`config.mk`:
```
export PLATFORM = ihp-sg13g2
export DESIGN_NAME = adsr_envelope
export DESIGN_NICKNAME = d
export VERILOG_FILES = /design/src/rtl/adsr_envelope.sv
export SDC_FILE = /design/constraint.sdc
export NUM_CORES = 1
export LEC_CHECK = 0
export BUFFER_PORTS_ARGS = -buffer_cell sg13g2_buf_2
export CAP_MARGIN = 20
export CORE_MARGIN = 22
export CORE_UTILIZATION = 40
export DETAILED_ROUTE_END_ITERATION = 10
export GPL_TIMING_DRIVEN = 0
export HOLD_SLACK_MARGIN = 0.05
export PLACE_DENSITY = 0.61
export SYNTH_ARGS = -nofsm -noshare
export SYNTH_HDL_FRONTEND = slang
export SYNTH_SLANG_ARGS = --single-unit
```
`constraint.sdc`:
```
create_clock -name clk_in -period 3.7 [get_ports clk_in]
set_input_delay 0.555 -clock clk_in [delete_from_list [all_inputs] [get_ports clk_in]]
set_output_delay 0.555 -clock clk_in [all_outputs]
set_load 0.05 [all_outputs]
```
`src/rtl/adsr_envelope.sv`:
```
// Gated ADSR envelope generator that scales a signed 8-bit tone sample by the
// current envelope level. All state advances only on step_in ticks.
module adsr_envelope #(
  parameter int unsigned ACC_W = 16
) (
  input  logic             clk_in,
  input  logic             rst_in,
  input  logic             step_in,
  input  logic             gate_in,
  input  logic [7:0]       sample_in,
  input  logic [ACC_W-1:0] attack_rate_in,
  input  logic [ACC_W-1:0] decay_rate_in,
  input  logic [7:0]       sustain_level_in,
  input  logic [ACC_W-1:0] release_rate_in,
  output logic [7:0]       sample_out,
  output logic             valid_out,
  output logic [7:0]       level_out,
  output logic             active_out
);

  typedef enum logic [2:0] {StIdle, StAttack, StDecay, StSustain, StRelease} state_e;

  localparam logic [ACC_W-1:0] EnvMax = '1;

  state_e           r_state;
  logic [ACC_W-1:0] r_env;
  logic             r_gate_prev;

  state_e           w_state_sel;
  state_e           w_state_nxt;
  logic [ACC_W-1:0] w_env_nxt;
  logic [ACC_W-1:0] w_target;
  logic             w_rise;
  logic [ACC_W:0]   w_att_sum;
  logic [ACC_W:0]   w_dec_diff;
  logic [ACC_W:0]   w_rel_diff;
  logic [7:0]       w_level;
  logic signed [16:0] w_product;
  logic             w_unused_bits;

  assign w_target   = {sustain_level_in, {(ACC_W-8){1'b0}}};
  assign w_rise     = gate_in & ~r_gate_prev;
  assign w_level    = r_env[ACC_W-1 -: 8];
  // Extra MSB on each operation exposes carry-out / borrow.
  assign w_att_sum  = {1'b0, r_env} + {1'b0, attack_rate_in};
  assign w_dec_diff = {1'b0, r_env} - {1'b0, decay_rate_in};
  assign w_rel_diff = {1'b0, r_env} - {1'b0, release_rate_in};

  // Scale by the pre-update level; zero-extended level keeps the factor non-negative.
  assign w_product     = $signed(sample_in) * $signed({1'b0, w_level});
  assign w_unused_bits = ^{w_product[16], w_product[7:0]};

  // Gate-driven state selection, resolved before this step's arithmetic.
  always_comb begin
    w_state_sel = r_state;
    unique case (r_state)
      StIdle:                      if (w_rise)   w_state_sel = StAttack;
      StAttack, StDecay, StSustain: if (!gate_in) w_state_sel = StRelease;
      StRelease:                   if (w_rise)   w_state_sel = StAttack;
      default:                     w_state_sel = StIdle;
    endcase
  end

  // Envelope arithmetic of the selected state, including the automatic transitions.
  always_comb begin
    w_state_nxt = w_state_sel;
    w_env_nxt   = r_env;
    unique case (w_state_sel)
      StAttack: begin
        if ((attack_rate_in == '0) || w_att_sum[ACC_W] || (w_att_sum[ACC_W-1:0] == EnvMax)) begin
          w_env_nxt   = EnvMax;
          w_state_nxt = StDecay;
        end else begin
          w_env_nxt = w_att_sum[ACC_W-1:0];
        end
      end
      StDecay: begin
        // Also covers a target raised above env: the difference is then below target.
        if ((decay_rate_in == '0) || w_dec_diff[ACC_W] || (w_dec_diff[ACC_W-1:0] <= w_target)) begin
          w_env_nxt   = w_target;
          w_state_nxt = StSustain;
        end else begin
          w_env_nxt = w_dec_diff[ACC_W-1:0];
        end
      end
      StSustain: w_env_nxt = w_target;
      StRelease: begin
        if ((release_rate_in == '0) || w_rel_diff[ACC_W] || (w_rel_diff[ACC_W-1:0] == '0)) begin
          w_env_nxt   = '0;
          w_state_nxt = StIdle;
        end else begin
          w_env_nxt = w_rel_diff[ACC_W-1:0];
        end
      end
      default: w_env_nxt = '0;
    endcase
  end

  // FSM, envelope and registered sample output, all advancing on step ticks.
  always_ff @(posedge clk_in) begin
    if (!rst_in) begin
      r_state     <= StIdle;
      r_env       <= '0;
      r_gate_prev <= 1'b0;
      sample_out  <= 8'h00;
      valid_out   <= 1'b0;
    end else begin
      valid_out <= step_in;
      if (step_in) begin
        r_state     <= w_state_nxt;
        r_env       <= w_env_nxt;
        r_gate_prev <= gate_in;
        sample_out  <= w_product[15:8];
      end
    end
  end

  assign level_out  = w_level;
  assign active_out = (r_state != StIdle);

endmodule

```
`ihp-sg13g2_excerpts/config.mk`:
```
# From ihp-sg13g2/config.mk (excerpt)
# The design's config.mk overrides what is set with ?=.
export DONT_USE_CELLS += \
sg13g2_lgcp_1 \
sg13g2_sighold \
sg13g2_slgcp_1 \
sg13g2_dfrbp_2
export MIN_ROUTING_LAYER    ?= Metal2
export MAX_ROUTING_LAYER    ?= Metal5
```
`ihp-sg13g2_excerpts/tech.lef`:
```
# From ihp-sg13g2/lef/sg13g2_tech.lef (excerpt)
LAYER Metal2
  TYPE ROUTING ;
  DIRECTION VERTICAL ;
  PITCH 0.48 ;
  WIDTH 0.20 ;
END Metal2
LAYER Metal3
  TYPE ROUTING ;
  DIRECTION HORIZONTAL ;
  PITCH 0.42 ;
  WIDTH 0.20 ;
END Metal3
LAYER Metal4
  TYPE ROUTING ;
  DIRECTION VERTICAL ;
  PITCH 0.48 ;
  WIDTH 0.20 ;
END Metal4
LAYER Metal5
  TYPE ROUTING ;
  DIRECTION HORIZONTAL ;
  PITCH 0.42 ;
  WIDTH 0.20 ;
END Metal5
# From ihp-sg13g2/lef/sg13g2_stdcell.lef (excerpt)
SITE CoreSite
  CLASS CORE ;
  SIZE 0.48 BY 3.78 ;
END CoreSite
```
`ihp-sg13g2_excerpts/setRC.tcl`:
```
# From ihp-sg13g2/setRC.tcl (excerpt)
# Resistance in kohm and capacitance in pF, per um of wire. Final timing uses extracted values instead.
set_layer_rc -layer Metal2 -resistance 2.53519E-03 -capacitance 1.69121E-04
set_layer_rc -layer Metal3 -resistance 1.54329E-03 -capacitance 1.82832E-04
set_layer_rc -layer Metal4 -resistance 6.31424E-04 -capacitance 1.66454E-04
set_layer_rc -layer Metal5 -resistance 6.84051E-04 -capacitance 8.57431E-05
set_wire_rc -signal -resistance 2.07259E-03 -capacitance 1.73072E-04
set_wire_rc -clock -resistance 2.48603E-03 -capacitance 1.44812E-04
```
`ihp-sg13g2_excerpts/cells.lib`:
```
/* Parts of the Liberty data used for synthesis and timing (excerpt, values as in the source).
   Cells: for some kinds of gate, the type with the most total area after synthesis. It also covers
   part of the worst setup path after synthesis. Delay tables are given for some arcs of that path.
   Everything else is left out. */
/* ihp-sg13g2/lib/sg13g2_stdcell_typ_1p20V_25C.lib */
library (sg13g2_stdcell_typ_1p20V_25C) {
  delay_model : table_lookup;
  capacitive_load_unit (1,pf);
  leakage_power_unit : "1pW";
  time_unit : "1ns";
  voltage_unit : "1V";
  nom_temperature : 25;
  nom_voltage : 1.2;
  operating_conditions (sg13g2_stdcell_typ_1p20V_25C) {
    process : 1;
    temperature : 25;
    voltage : 1.2;
  }
  lu_table_template (TIMING_DELAY_7x7ds1) {
    variable_1 : input_net_transition;
    variable_2 : total_output_net_capacitance;
  }
  cell (sg13g2_a21oi_2) {
    area : 14.5152;
    pin (Y) {
      direction : "output";
      function : "!((A1*A2)+B1)";
      max_capacitance : 0.6;
      timing () {
        related_pin : "A2";
        timing_sense : negative_unate;
        timing_type : combinational;
        cell_fall (TIMING_DELAY_7x7ds1) {
          index_1 ("0.0186, 0.0966, 0.174, 0.3294, 0.6408, 1.263, 2.5074");
          index_2 ("0.001, 0.0468, 0.078, 0.1296, 0.216, 0.36, 0.6");
          values ( \
            "0.0407251, 0.137925, 0.202065, 0.307787, 0.48467, 0.778815, 1.269", \
            "0.0687005, 0.175312, 0.239961, 0.345859, 0.522582, 0.817359, 1.30722", \
            "0.0866366, 0.20758, 0.274904, 0.381935, 0.558917, 0.853367, 1.34405", \
            "0.11129, 0.26087, 0.336004, 0.449969, 0.630277, 0.925324, 1.41572", \
            "0.144108, 0.344108, 0.436008, 0.566609, 0.763178, 1.06845, 1.56157", \
            "0.187736, 0.467709, 0.587161, 0.751876, 0.984449, 1.32542, 1.84446", \
            "0.247789, 0.635837, 0.80511, 1.02643, 1.32488, 1.7403, 2.3329" \
          );
        }
      }
    }
    pin (A1) {
      direction : "input";
      capacitance : 0.00581304;
      rise_capacitance : 0.00575811;
      fall_capacitance : 0.00586796;
    }
    pin (A2) {
      direction : "input";
      capacitance : 0.00608028;
      rise_capacitance : 0.00617136;
      fall_capacitance : 0.0059892;
    }
    pin (B1) {
      direction : "input";
      capacitance : 0.00564011;
      rise_capacitance : 0.00578165;
      fall_capacitance : 0.00549856;
    }
  }
  cell (sg13g2_buf_2) {
    area : 9.072;
    pin (X) {
      direction : "output";
      function : "A";
      max_capacitance : 0.6;
      timing () {
        related_pin : "A";
        timing_sense : positive_unate;
        timing_type : combinational;
        cell_rise (TIMING_DELAY_7x7ds1) {
          index_1 ("0.0186, 0.0966, 0.174, 0.3294, 0.6408, 1.263, 2.5074");
          index_2 ("0.001, 0.0468, 0.078, 0.1296, 0.216, 0.36, 0.6");
          values ( \
            "0.0560683, 0.126202, 0.169967, 0.241918, 0.362315, 0.562233, 0.895548", \
            "0.0935084, 0.164723, 0.20844, 0.280341, 0.400506, 0.601202, 0.934418", \
            "0.117733, 0.190429, 0.234213, 0.306203, 0.42641, 0.626761, 0.960431", \
            "0.152792, 0.229717, 0.272788, 0.344359, 0.46425, 0.664215, 0.997503", \
            "0.200937, 0.287749, 0.330368, 0.401223, 0.520785, 0.719891, 1.05289", \
            "0.26609, 0.368462, 0.411913, 0.48229, 0.601108, 0.800279, 1.13212", \
            "0.354724, 0.48041, 0.528316, 0.600564, 0.719995, 0.917843, 1.24889" \
          );
        }
      }
    }
    pin (A) {
      direction : "input";
      capacitance : 0.00261926;
      rise_capacitance : 0.002663;
      fall_capacitance : 0.00257552;
    }
  }
  cell (sg13g2_dfrbpq_1) {
    area : 48.9888;
    cell_leakage_power : 510.516;
    pin (Q) {
      direction : "output";
      function : "IQ";
      max_capacitance : 0.3;
    }
    pin (CLK) {
      direction : "input";
      capacitance : 0.00276968;
      rise_capacitance : 0.00296935;
      fall_capacitance : 0.00253673;
    }
    pin (D) {
      direction : "input";
      capacitance : 0.00141962;
      rise_capacitance : 0.00140953;
      fall_capacitance : 0.00142972;
    }
    pin (RESET_B) {
      direction : "input";
      capacitance : 0.00508666;
      rise_capacitance : 0.00509659;
      fall_capacitance : 0.00507838;
    }
    ff (IQ,IQN) {
      clear : "RESET_B'";
      clocked_on : "CLK";
      next_state : "D";
    }
  }
  cell (sg13g2_nand2_1) {
    area : 7.2576;
    cell_leakage_power : 81.2456;
    pin (Y) {
      direction : "output";
      function : "!(A*B)";
      max_capacitance : 0.3;
    }
    pin (A) {
      direction : "input";
      capacitance : 0.00288593;
      rise_capacitance : 0.00292764;
      fall_capacitance : 0.00284422;
    }
    pin (B) {
      direction : "input";
      capacitance : 0.00297812;
      rise_capacitance : 0.00309603;
      fall_capacitance : 0.0028602;
    }
  }
  cell (sg13g2_o21ai_1) {
    area : 9.072;
    cell_leakage_power : 126.64;
    pin (Y) {
      direction : "output";
      function : "!((A1+A2)*B1)";
      max_capacitance : 0.3;
    }
    pin (A1) {
      direction : "input";
      capacitance : 0.00337155;
      rise_capacitance : 0.00346418;
      fall_capacitance : 0.00327892;
    }
    pin (A2) {
      direction : "input";
      capacitance : 0.0033406;
      rise_capacitance : 0.00352754;
      fall_capacitance : 0.00315366;
    }
    pin (B1) {
      direction : "input";
      capacitance : 0.00320963;
      rise_capacitance : 0.00329962;
      fall_capacitance : 0.00311964;
    }
  }
  cell (sg13g2_xnor2_1) {
    area : 14.5152;
    cell_leakage_power : 194.767;
    pin (Y) {
      direction : "output";
      function : "!(A^B)";
      max_capacitance : 0.3;
    }
    pin (A) {
      direction : "input";
      capacitance : 0.00562179;
      rise_capacitance : 0.00565498;
      fall_capacitance : 0.0055886;
    }
    pin (B) {
      direction : "input";
      capacitance : 0.00508831;
      rise_capacitance : 0.00510961;
      fall_capacitance : 0.00506701;
    }
  }
}
```
## Use of the excerpt's cells after synthesis

Cells by type:

| cell | count | area (µm²) |
|---|---|---|
| xnor2_1 | 106 | 1538.6 |
| dfrbpq_1 | 29 | 1420.7 |
| o21ai_1 | 117 | 1061.4 |
| nand2_1 | 135 | 979.8 |
| buf_2 | 25 | 226.8 |
| a21oi_2 | 6 | 87.1 |
| types not in the excerpt (31) | 764 | 7802.5 |
| all cells | 1182 | 13116.9 |

## Cell delays on the worst setup path before layout

Ideal clock, no wire load.

| start of the path | value |
|---|---|
| kind | input port to flip-flop |
| arrival at the input port | 0.5550 ns |

Arcs:

| cell | arc | edges | input transition (ns) | load capacitance (pF) | arc delay (ns) | output arrival (ns) |
|---|---|---|---|---|---|---|
| buf_2 | A -> X | rise -> rise | 0.0000 | 0.0176 | 0.0725 | 0.6275 |
| nor2b_2 | B_N -> Y | rise -> rise | 0.0467 | 0.0150 | 0.1335 | 0.7610 |
| a221oi_1 | B2 -> Y | rise -> fall | 0.0859 | 0.0083 | 0.1088 | 0.8698 |
| o21ai_1 | A2 -> Y | fall -> rise | 0.0964 | 0.0119 | 0.1678 | 1.0376 |
| a21oi_2 | A2 -> Y | rise -> fall | 0.1583 | 0.0116 | 0.1102 | 1.1478 |
| a221oi_1 | B1 -> Y | fall -> rise | 0.0683 | 0.0027 | 0.1275 | 1.2753 |
| buf_2 | A -> X | rise -> rise | 0.1035 | 0.0250 | 0.1330 | 1.4083 |
| a21oi_2 | A2 -> Y | rise -> fall | 0.0638 | 0.0113 | 0.0800 | 1.4884 |
| or2_1 | B -> X | fall -> fall | 0.0675 | 0.0119 | 0.1378 | 1.6262 |
| xnor2_1 | A -> Y | fall -> fall | 0.0542 | 0.0055 | 0.1070 | 1.7332 |
| or4_1 | A -> X | fall -> fall | 0.0561 | 0.0025 | 0.2046 | 1.9378 |
| or4_1 | B -> X | fall -> fall | 0.0404 | 0.0030 | 0.1964 | 2.1342 |
| nor4_1 | C -> Y | fall -> rise | 0.0420 | 0.0062 | 0.1666 | 2.3007 |
| a21oi_2 | A2 -> Y | rise -> fall | 0.1671 | 0.0117 | 0.1130 | 2.4137 |
| a221oi_1 | B1 -> Y | fall -> rise | 0.0694 | 0.0027 | 0.1282 | 2.5419 |
| a21o_1 | B1 -> X | rise -> rise | 0.1044 | 0.0029 | 0.0949 | 2.6368 |
| a221oi_1 | B1 -> Y | rise -> fall | 0.0295 | 0.0014 | 0.0519 | 2.6887 |

| end of the path | value |
|---|---|
| arrival time | 2.6887 ns |
| required time | 3.5670 ns |
| setup slack | 0.8783 ns |

==> flow_metrics.env <==
export IMPL_status="complete, no violations"
export IMPL_ioPinCount=86
export IMPL_synth_comb_area_leader="simple AND/OR/NAND/NOR gates"
export IMPL_fmax_mhz=289
export IMPL_grtUsageTotal_pct=9.26
export IMPL_wl_metal2_um=17900
export IMPL_pwr_share_comb_pct=58.0
export IMPL_powerDensity_nw_per_um2=127
export IMPL_netlist_cell_type_count=37
export IMPL_cts_made_buffers=9
export IMPL_rsz0062_at_grt="no"
export IMPL_drive_gt1_share_pct=10.7
export IMPL_cts_tree="built"
export IMPL_die_y_um=225
export IMPL_drv_slew=0
export IMPL_min_period_ps=3460
export IMPL_cp_required_ps=3730
export IMPL_hold_violations=0
export IMPL_synth_simple_gate_area_share_pct=35.2
export IMPL_dr_pass1_iters=4
export IMPL_die_width_um=225
export IMPL_dp_cells=1327
export IMPL_peakVddDrop_uv=3370
export IMPL_vias_per_cell=6.35
export IMPL_setup_viol=0
export IMPL_synth_area_leaders="xnor2_1 12%, dfrbpq_1 11%, o21ai_1 8.1%, nand2_1 7.5%, a221oi_1 5.9%"
export IMPL_swShare_pct=41.3
export IMPL_cts_hold_buf=0
export IMPL_hold_path_class="reg -> reg"
export IMPL_clock_latency_ps=180
export IMPL_p_int_w=0.00108
export IMPL_synth_most_common_cell="nand2_1"
export IMPL_tightest_slew_ps=425
export IMPL_worstPathArrival_ps=3490
export IMPL_port_buffers=63
export IMPL_syn_instance_count=1182
export IMPL_skew_ps=8.58
export IMPL_die_area_um2=50700
export IMPL_synth_top_cell_area_share_pct=11.7
export IMPL_crit_slowest_cell="nor4_1"
export IMPL_stdcell_count=1344
export IMPL_tap_cells=0
export IMPL_switchingPower_w=0.000762
export IMPL_clock_path_buffers=2
export IMPL_drv_cap=0
export IMPL_dpl_instance_area_um2=14300
export IMPL_row_count=47
export IMPL_syn_avg_cell_area_um2=11.1
export IMPL_cp_max_fo=8
export IMPL_synthToLayoutAreaGrowth_pct=11.0
export IMPL_ys_ff_latch=29
export IMPL_muxShareOfSynthArea_pct=1.80
export IMPL_stdcell_area_um2=14600
export IMPL_clkPwrFrac_pct=15.9
export IMPL_synth_top_area_cell="xnor2_1"
export IMPL_path_clk_slew_ps=30
export IMPL_period_share_pct=93.4
export IMPL_gp_congestion=0.534
export IMPL_drtIter0Drc=532
export IMPL_syn_area_um2=13100
export IMPL_yosys_warnings=1
export IMPL_drc=0
export IMPL_antenna_found_initial=0
export IMPL_antenna_left=0
export IMPL_dp_hpwl_um=30400
export IMPL_whs_ps=311
export IMPL_grt_pass1_wl_um=54700
export IMPL_grt_pass1_vias=8275
export IMPL_leakage_nw=1140
export IMPL_final_nets=1411
export IMPL_worstSetupPathType="reg -> reg"
export IMPL_ys_dominant_reg_cell="dfrbpq_1"
export IMPL_drt_total_wl_um=36100
export IMPL_yosys_area_share_xor_xnor_pct=16.2
export IMPL_synth_compound_area_share_pct=24.9
export IMPL_power_frac_seq_pct=26.2
export IMPL_fillerInstances=2140
export IMPL_start_kind="flip-flop"
export IMPL_cp_cell_sequence="buf_16 -> buf_1 -> a22oi_1 -> nor3_2 -> nor3_2 -> o21ai_1 -> a221oi_1 -> buf_2 -> o21ai_1 -> a21o_1 -> a21oi_1 -> nor4_1 -> nor2b_2 -> a221oi_1 -> or3_1 -> buf_4 -> o21ai_1 -> buf_8 -> buf_1 -> nand2b_1 -> a221oi_1 -> nor2_1"
export IMPL_slew_headroom_pct=83.0
export IMPL_cts_root_buffer="buf_8"
export IMPL_final_setup_tns_ps=0
export IMPL_grt_overflow_total=0
export IMPL_htreeDepth=3
export IMPL_max_stage_delay_ps=320
export IMPL_start_util_pct=40.8
export IMPL_fanout_violations=0
export IMPL_synth_yosys_seq_area_share_pct=10.8
export IMPL_avgRoutedWirePerCell_um=26.9
export IMPL_cts_sinks=29
export IMPL_n_antenna_cell=0
export IMPL_synth_top_cells_by_count="135 x nand2_1, 117 x o21ai_1, 106 x xnor2_1"
export IMPL_vias=8532
export IMPL_crit_path_end_kind="flip-flop"
export IMPL_fp_coreArea_um2=32100
export IMPL_wl_metal4_um=2370
export IMPL_wl_metal3_um=15800
export IMPL_grt_max_degree=9
[per-layer routing]
metal / GRT usage (%) / share of wire (%) / vias up
Metal1: - / - / 4381
Metal2: 23.1 / 50 / 3858
Metal3: 14.4 / 44 / 289
Metal4: 0.512 / 6.6 / 4
Metal5: 0 / 0.030 / -
[timing repair]
item / 4_1_cts / 5_1_grt
hold endpoints to repair: 0 / 0
setup buffers: 0 / 5
setup endpoints to repair: 0 / 10
gates resized for setup: 0 / 3
[worst max-delay path: cells and delay by family (launching register included)]
kind / cells / cell delay (ps)
compound gates: 9 / 1100
buf+inv: 6 / 830
flops: 1 / 210
simple gates: 7 / 1190
[layout by cell type (no fill, tap or decap), types with 21 or more instances in the layout]
cell	n
and2_1	31
buf_8	21
o21ai_1	117
a21oi_1	82
buf_2	92
nand3_1	33
inv_1	52
buf_1	112
a221oi_1	53
nor2b_1	38
nand2b_1	53
xor2_1	40
a22oi_1	32
xnor2_1	106
tiehi	29
nand2_1	135
nor3_1	31
dfrbpq_1	29
or2_1	29
nor2_1	93
[final cells by class]
| cell class | count | area, um^2 | share of cell area, % |
|---|---|---|---|
| tie cells | 29 | 210 | 1.45 |
| multi-input cells | 995 | 10200 | 70.3 |
| repair buffers | 122 | 1010 | 6.92 |
| plain buffers | 104 | 1160 | 7.98 |
| clock buffers | 9 | 212 | 1.46 |
| flip-flops and latches | 29 | 1420 | 9.76 |
| clock inverters | 3 | 16.3 | 0.112 |
| inverters | 53 | 296 | 2.03 |
[worst paths after layout]
kind / end / startpoint / slack [ps] / cells past startpoint
max reg2reg: r_env[13]$_SDFFE_PN0P_ / r_env[1]$_SDFFE_PN0P_ / 240 / 22
min: sample_out[4]$_SDFFE_PN0P_ / sample_out[4]$_SDFFE_PN0P_ / 310 / 2
max: r_env[13]$_SDFFE_PN0P_ / r_env[1]$_SDFFE_PN0P_ / 240 / 22
min reg2reg: sample_out[4]$_SDFFE_PN0P_ / sample_out[4]$_SDFFE_PN0P_ / 310 / 2
[power by group through the flow]
stage               combinational [W]  sequential, W  clock [W]
floorplan                    0.000771       0.000509          0
global placement              0.00102       0.000485          0
detailed placement            0.00105       0.000486          0
CTS                           0.00106       0.000482   0.000294
global route                  0.00117       0.000485   0.000312
finish                        0.00107       0.000482   0.000293
[flip-flops by register name (all words and copies together), names as in the netlist]
signal       cells
r_env           16
r_gate_prev      1
sample_out       8
r_state          3
valid_out        1
[through the flow]
step                setup WS (ps)  util, %  power, W
CTS                          46.1     45.1   0.00183
global placement              273     43.2   0.00151
global route                 20.1     45.3   0.00197
floorplan                     878        -   0.00128
finish                        244     45.3   0.00184
detailed placement           38.2     44.4   0.00154
[logic make-up (layout without fill, tap and decap cells)]
logic type             count (synthesis)  after routing
other                                  1             29
AO/OA/AOI/OAI                        310            310
buffers and inverters                157            291
AND/OR/NAND/NOR                      526            526
multiplexers                          13             13
XOR/XNOR                             146            146
flip-flops                            29             29
Power figures use the tool's default switching activity.
